<file path="config.mk">
export PLATFORM = ihp-sg13g2
export DESIGN_NAME = mem_access_stage
export DESIGN_NICKNAME = d
export VERILOG_FILES = /design/src/rtl/mem_stage_pkg.sv /design/src/rtl/dmem_ram.sv /design/src/rtl/mem_access_stage.sv
export SDC_FILE = /design/constraint.sdc
export NUM_CORES = 1
export LEC_CHECK = 0
export BUFFER_PORTS_ARGS = -buffer_cell sg13g2_buf_2
export CORE_MARGIN = 22
export CORE_UTILIZATION = 50
export CTS_CLUSTER_SIZE = 5
export DETAILED_ROUTE_END_ITERATION = 8
export HOLD_SLACK_MARGIN = 0.08
export MAX_ROUTING_LAYER = Metal4
export PLACE_DENSITY_LB_ADDON = 0.3
export SLEW_MARGIN = 20
export SYNTH_ARGS = -nofsm -noshare
export SYNTH_HDL_FRONTEND = slang
export SYNTH_SLANG_ARGS = --single-unit
</file>
<file path="constraint.sdc">
create_clock -name clk -period 2.7 [get_ports clk]
set_input_delay 0.54 -clock clk [delete_from_list [all_inputs] [get_ports clk]]
set_output_delay 0.54 -clock clk [all_outputs]
set_load 0.1 [all_outputs]
</file>
<file path="src/rtl/mem_stage_pkg.sv">
// Shared encodings for the MEM stage: operation codes, access sizes, FSM states.
package mem_stage_pkg;

    localparam logic [1:0] OP_PASS  = 2'b00;
    localparam logic [1:0] OP_LOAD  = 2'b01;
    localparam logic [1:0] OP_STORE = 2'b10;

    localparam logic SZ_WORD = 1'b0;
    localparam logic SZ_BYTE = 1'b1;

    typedef enum logic {
        ST_IDLE = 1'b0,
        ST_WAIT = 1'b1
    } state_e;

endpackage

</file>
<file path="src/rtl/dmem_ram.sv">
// Single-port data RAM: synchronous byte-enabled write, asynchronous read.
module dmem_ram #(
    parameter int S = 15,
    parameter int A = 6
) (
    input  logic         clk,
    input  logic [1:0]   we_i,
    input  logic [A-1:0] idx_i,
    input  logic [S:0]   wdata_i,
    output logic [S:0]   rdata_o
);

    logic [S:0] mem [2**A];

    // Byte-lane write: lane 0 is [7:0], lane 1 is everything above.
    always_ff @(posedge clk) begin
        if (we_i[0]) mem[idx_i][7:0] <= wdata_i[7:0];
        if (we_i[1]) mem[idx_i][S:8] <= wdata_i[S:8];
    end

    assign rdata_o = mem[idx_i];

endmodule

</file>
<file path="src/rtl/mem_access_stage.sv">
// MEM stage: pass-through of ALU results, word/byte load/store against a local
// data RAM with W wait states, stall toward EX/MEM while an access is pending.
module mem_access_stage
    import mem_stage_pkg::*;
#(
    parameter int S = 15,
    parameter int C = 1,
    parameter int A = 6,
    parameter int W = 2
) (
    input  logic         clk,
    input  logic         rst,
    input  logic         in_valid,
    input  logic [1:0]   in_op,
    input  logic         in_size,
    input  logic [S:0]   in_addr,
    input  logic [S:0]   in_wdata,
    input  logic [C:0]   in_ctrl,
    output logic [S:0]   out_word,
    output logic [7:0]   out_byte,
    output logic [C:0]   out_ctrl,
    output logic         out_valid,
    output logic         stall,
    output logic         misalign
);

    localparam bit       ZERO_WS  = (W == 0);
    localparam int       CNT_INIT = (W > 0) ? (W - 1) : 0;

    state_e      state_q, state_d;
    logic [3:0]  cnt_q, cnt_d;

    // Operands captured at accept time for multi-cycle accesses.
    logic [1:0]  op_q;
    logic        size_q;
    logic [S:0]  addr_q, wdata_q;
    logic [C:0]  ctrl_q;

    logic [S:0]  word_q;
    logic [7:0]  byte_q;
    logic [C:0]  octrl_q;
    logic        valid_q, mis_q;

    logic        is_mem_in, accept_mem, accept_pass, do_access;
    logic [1:0]  cur_op;
    logic        cur_size;
    logic [S:0]  cur_addr, cur_wdata;
    logic [C:0]  cur_ctrl;
    logic [1:0]  ram_we;
    logic [S:0]  ram_wdata, ram_rdata;
    logic [7:0]  lane;

    assign is_mem_in   = (in_op == OP_LOAD) || (in_op == OP_STORE);
    assign accept_mem  = (state_q == ST_IDLE) && in_valid && is_mem_in;
    assign accept_pass = (state_q == ST_IDLE) && in_valid && !is_mem_in;

    // With zero wait states the access happens at the accept edge, using live inputs.
    assign cur_op    = (state_q == ST_IDLE) ? in_op    : op_q;
    assign cur_size  = (state_q == ST_IDLE) ? in_size  : size_q;
    assign cur_addr  = (state_q == ST_IDLE) ? in_addr  : addr_q;
    assign cur_wdata = (state_q == ST_IDLE) ? in_wdata : wdata_q;
    assign cur_ctrl  = (state_q == ST_IDLE) ? in_ctrl  : ctrl_q;

    assign lane = cur_addr[0] ? ram_rdata[15:8] : ram_rdata[7:0];

    // State register and wait-state countdown.
    always_ff @(posedge clk or negedge rst) begin
        if (!rst) begin
            state_q <= ST_IDLE;
            cnt_q   <= 4'd0;
        end else begin
            state_q <= state_d;
            cnt_q   <= cnt_d;
        end
    end

    // Next state: enter WAIT on a memory op when wait states exist, leave when count hits 0.
    always_comb begin
        state_d = state_q;
        cnt_d   = cnt_q;
        case (state_q)
            ST_IDLE: begin
                if (accept_mem && !ZERO_WS) begin
                    state_d = ST_WAIT;
                    cnt_d   = 4'(CNT_INIT);
                end
            end
            ST_WAIT: begin
                if (cnt_q == 4'd0) state_d = ST_IDLE;
                else               cnt_d   = cnt_q - 4'd1;
            end
            default: state_d = ST_IDLE;
        endcase
    end

    // FSM outputs: stall while waiting, access strobe and RAM write controls.
    always_comb begin
        stall     = (state_q == ST_WAIT);
        do_access = ZERO_WS ? accept_mem : ((state_q == ST_WAIT) && (cnt_q == 4'd0));
        ram_wdata = cur_wdata;
        ram_we    = 2'b00;
        if (cur_size == SZ_BYTE) ram_wdata[15:8] = cur_wdata[7:0];
        // Gate with reset so an aborted access never reaches the array.
        if (do_access && (cur_op == OP_STORE) && rst) begin
            if (cur_size == SZ_WORD) ram_we = 2'b11;
            else                     ram_we = cur_addr[0] ? 2'b10 : 2'b01;
        end
    end

    // Capture operands when a memory op is accepted.
    always_ff @(posedge clk or negedge rst) begin
        if (!rst) begin
            op_q    <= OP_PASS;
            size_q  <= SZ_WORD;
            addr_q  <= '0;
            wdata_q <= '0;
            ctrl_q  <= '0;
        end else if (accept_mem) begin
            op_q    <= in_op;
            size_q  <= in_size;
            addr_q  <= in_addr;
            wdata_q <= in_wdata;
            ctrl_q  <= in_ctrl;
        end
    end

    // Registered results toward MEM/WB; valid, ctrl and misalign are single-cycle pulses.
    always_ff @(posedge clk or negedge rst) begin
        if (!rst) begin
            word_q  <= '0;
            byte_q  <= '0;
            octrl_q <= '0;
            valid_q <= 1'b0;
            mis_q   <= 1'b0;
        end else begin
            valid_q <= 1'b0;
            octrl_q <= '0;
            mis_q   <= 1'b0;
            if (accept_pass) begin
                word_q  <= in_addr;
                octrl_q <= in_ctrl;
                valid_q <= 1'b1;
            end else if (do_access) begin
                valid_q <= 1'b1;
                octrl_q <= cur_ctrl;
                mis_q   <= (cur_size == SZ_WORD) && cur_addr[0];
                if (cur_op == OP_LOAD) begin
                    if (cur_size == SZ_WORD) begin
                        word_q <= ram_rdata;
                        byte_q <= ram_rdata[7:0];
                    end else begin
                        word_q <= {{(S-7){1'b0}}, lane};
                        byte_q <= lane;
                    end
                end else begin
                    word_q <= cur_addr;
                end
            end
        end
    end

    dmem_ram #(.S(S), .A(A)) u_ram (
        .clk     (clk),
        .we_i    (ram_we),
        .idx_i   (cur_addr[A:1]),
        .wdata_i (ram_wdata),
        .rdata_o (ram_rdata)
    );

    assign out_word  = word_q;
    assign out_byte  = byte_q;
    assign out_ctrl  = octrl_q;
    assign out_valid = valid_q;
    assign misalign  = mis_q;

endmodule

</file>
==> qor.txt <==
Die Y-Extent - 481 um
Crit start category - flop
Final-report setup violation count - 0
Pin count of the biggest net entering global routing - 17
Global-route wire length before repair - 329,000 um
Worst slack on hold paths - 0.298 ns
I/O pin count - 69
CP startpoint - stall
Fmax - 394 MHz
Worst EP arrival - 2.85 ns
Buf+Inv Stages, Crit Path - 5
Simple-gate share of the synthesized area - 9.88%
Compound-Gate Fraction of Synth Area - 12.1%
Number of antenna violations at the first check in global routing - 0
CTS Root Buffer Type - sg13g2_buf_16
Final critical-path setup slack - 0.163 ns
Max-cap violation count - 0
Total routed wirelength - 227,000 um
Antenna diode count - 0
Later-pin clock latency in the skew report - 0.44 ns
Worst R2R End - out_byte[1]
Total chip power - 56.7 mW
Peak-usage layer in the global routing report - Metal2
Worst slack, placed - -0.141 ns
Worst ir drop on vdd - 13.2 mV
Remaining antenna violation count after routing - 0
Xor and xnor fraction of the mapped netlist area - 0.0152%
Number of DRC violations after detailed routing - 0
Post-placement cell area - 103,000 um^2
Final Max Slew Viols - 0
Number of register bits inferred by synthesis - 1,094
Grt ovf - 0
Final HPWL from detailed placement - 171,000 um
Count of synthesis-stage warnings from yosys - 1
Filler cells - 9,162
Metal3 demand-to-capacity share in global routing - 20.2%
Startpoint of the most critical register-to-register path - stall
Dominant combinational cell family by area after synthesis - multiplexers
Detailed-route wire length per cell - 36.5 um
Mapped Cells - 4,601
Logic depth of the worst path, buffers included - 13
R2R depth - 13
Cell area after layout - 115,000 um^2
Top FF cell, synth - sg13g2_dfrbpq_1
Cell Count, Final, Fillers Out - 6,218
Classification of the worst setup path - reg2reg
Number of unique standard cell types used by synthesis - 39
Die Outline Area - 231,000 um^2
WP data required - 3.01 ns
Ordered cell list for the critical path - buf_2 > buf_1 > and2_1 > a21oi_1 > nor2_2 > inv_1 > a21oi_1 > buf_1 > a221oi_1 > and4_1 > buf_8 > a221oi_1 > a21o_1
Number of buffers inserted during clock tree synthesis - 268
Die boundary width - 481 um
Core area - 190,000 um^2
GR Layer Usage Metal4 - 0.828%
Final critical-path share of the clock period - 94.0%
Via count of the first global-routing pass - 40,900
Total number of tap cells - 0
Delay-heaviest family, CP - compound AO/OA/AOI/OAI gates
DRT Pass-1 Iters - 7
Final-stage net count - 6,254
Routed Metal2 length - 111,000 um
Aggregate negative setup slack - 0 ns
Fin crit period - 2.54 ns
Violated checks - fanout limit
Number of hold-slack violations in the final timing report - 0
Setup repair after global routing missed its margin - false
Cell with the largest stage delay on the worst path - sg13g2_a21oi_1
Static leakage power - 5520 nW
RD Place Congestion - 0.608
Share of the yosys chip area belonging to registers - 56.3%
Via count - 40,300
Placement row count - 115
Post-Synthesis Mean Instance Area - 20.7 um^2
Hold_buf cts - 0
Clock net sink count - 1,094
Area growth, synth to finish - 20.9%
Count of H-tree levels built during CTS - 5
Effective utilization at floorplan - 50.2%
Total track usage - 17.2%
Core utilization of the finished layout - 60.8%
Detailed-routed wire length on Metal3 - 102,000 um
Total area of sequential cells - 53,600 um^2
Path category of the worst min-delay check - reg2reg
Endpoint kind of the worst setup timing path - flop
Worst Max-Slew Pin Slew - 0.709 ns
Count of port buffers added during placement - 68
Metal2 usage - 30.0%
Number of violations reported at the end of detailed-routing iteration 0 - 2,557
Relative slew slack - 71.7%
Post-CTS clock slew at the launch and capture registers of the worst setup and hold paths - 0.02 ns
TritonCTS clock tree - built
CP max FO - 7
Fraction of layout cells with a size suffix above 1 - 12.1%
Worst setup slack for register-to-register paths - 0.16 ns
Post-synthesis mux area share - 13.3%
Worst-case clock skew - 0.0162 ns
Multi-input combinational cell area - 33,600 um^2
Max-fanout violation count - 1
PwrDens - 492 nW/um^2
Metal4 layer wire length in the routed design - 13,900 um
Average vias per placed instance - 6.48
Placed cells - 5,942
Bufs on Longest Clock Path - 4
Slowest stage delay, CP - 0.38 ns
Status - complete, but fails checks
Capturing instance or port of the critical path - out_byte[1]
Syn Std Cell Area - 95,300 um^2
## synth_stat cells, types with 63 or more instances
| library cell | n | area, um^2 |
|---|---|---|
| sg13g2_buf_8 | 130 | 3070 |
| sg13g2_mux2_1 | 678 | 12300 |
| sg13g2_nand2_1 | 103 | 748 |
| sg13g2_dfrbpq_1 | 1094 | 53600 |
| sg13g2_nand4_1 | 77 | 838 |
| sg13g2_buf_4 | 223 | 3240 |
| sg13g2_nor2_1 | 596 | 4330 |
| sg13g2_nor2_2 | 91 | 991 |
| sg13g2_a21oi_1 | 572 | 5190 |
| sg13g2_buf_1 | 127 | 922 |
| sg13g2_a221oi_1 | 63 | 914 |
| sg13g2_a22oi_1 | 390 | 4230 |
## sequential cells by signal, indices dropped and copies added, names as in the netlist, 2 cells and up
signal	count
u_ram.mem	1024
addr_q	16
out_word	16
wdata_q	16
out_byte	8
cnt_q	4
ctrl_q	2
op_q	2
out_ctrl	2
## tightest hold or removal path: stages (launching register included)
cell and delay [ns]:
sg13g2_dfrbpq_1 0.17, sg13g2_nor2_1 0.06, sg13g2_a21oi_1 0.03
## worst min path at each step
stage	startpoint	to	slack, ns	cells past startpoint
floorplan	u_ram.mem[23][4]	u_ram.mem[23][4]	0.28	2
global placement	u_ram.mem[42][4]	u_ram.mem[42][4]	0.29	2
detailed placement	u_ram.mem[6][7]	u_ram.mem[6][7]	0.29	2
CTS	in_ctrl[1]	out_ctrl[1]	0.19	3
global route	in_ctrl[0]	out_ctrl[0]	0.19	3
finish	u_ram.mem[2][2]	u_ram.mem[2][2]	0.30	2
## layout by cell type (no fill, tap or decap), drive strengths merged
cell | synthesis | final
nand2b | 53 | 53
and3 | 6 | 6
and4 | 6 | 6
nor3 | 17 | 17
nor4 | 10 | 10
nand2 | 114 | 114
nand3 | 39 | 39
nor2b | 31 | 31
nand3b | 4 | 4
mux2 | 678 | 678
o21ai | 61 | 61
or3 | 2 | 2
nor2 | 687 | 687
mux4 | 9 | 9
and2 | 51 | 51
xor2 | 1 | 1
inv | 15 | 16
a21oi | 583 | 583
or2 | 29 | 29
tiehi | 1 | 1024
a21o | 36 | 36
a22oi | 390 | 390
dfrbpq | 1094 | 1094
nand4 | 77 | 77
a221oi | 63 | 63
buf | 544 | 1137
## repair_timing
item / CTS / global route
setup buffers: 0 / 2
resized for setup: 2 / 14
pin swaps: 0 / 3
setup endpoints to repair: 10 / 499
## where the power goes
group	switching (mW)	internal, mW
Clock	5.98	14.6
Sequential	0.507	23.7
Combinational	8.10	3.76
Total	14.6	42.2
## routing by layer
metal,vias up,share of wire [%]
Metal3,1574,45
Metal4,0,6.1
Metal5,-,0
Metal1,19400,-
Metal2,19300,49
## cells by family after synthesis
group,after synthesis
mux,687
xor+xnor,1
flops,1094
compound gates,1133
simple gates,1126
other cells,1
buf+inv,559
## area by class of cell
cell class | instances | area share (%)
clock buffer | 273 | 10.7
clock inverter | 1 | 0.00472
inverter | 15 | 0.0835
multi-input combinational | 2947 | 29.2
sequential | 1094 | 46.5
tie | 1024 | 6.45
timing repair buffer | 864 | 7.02
No activity file was read; power rests on OpenSTA's default activity.
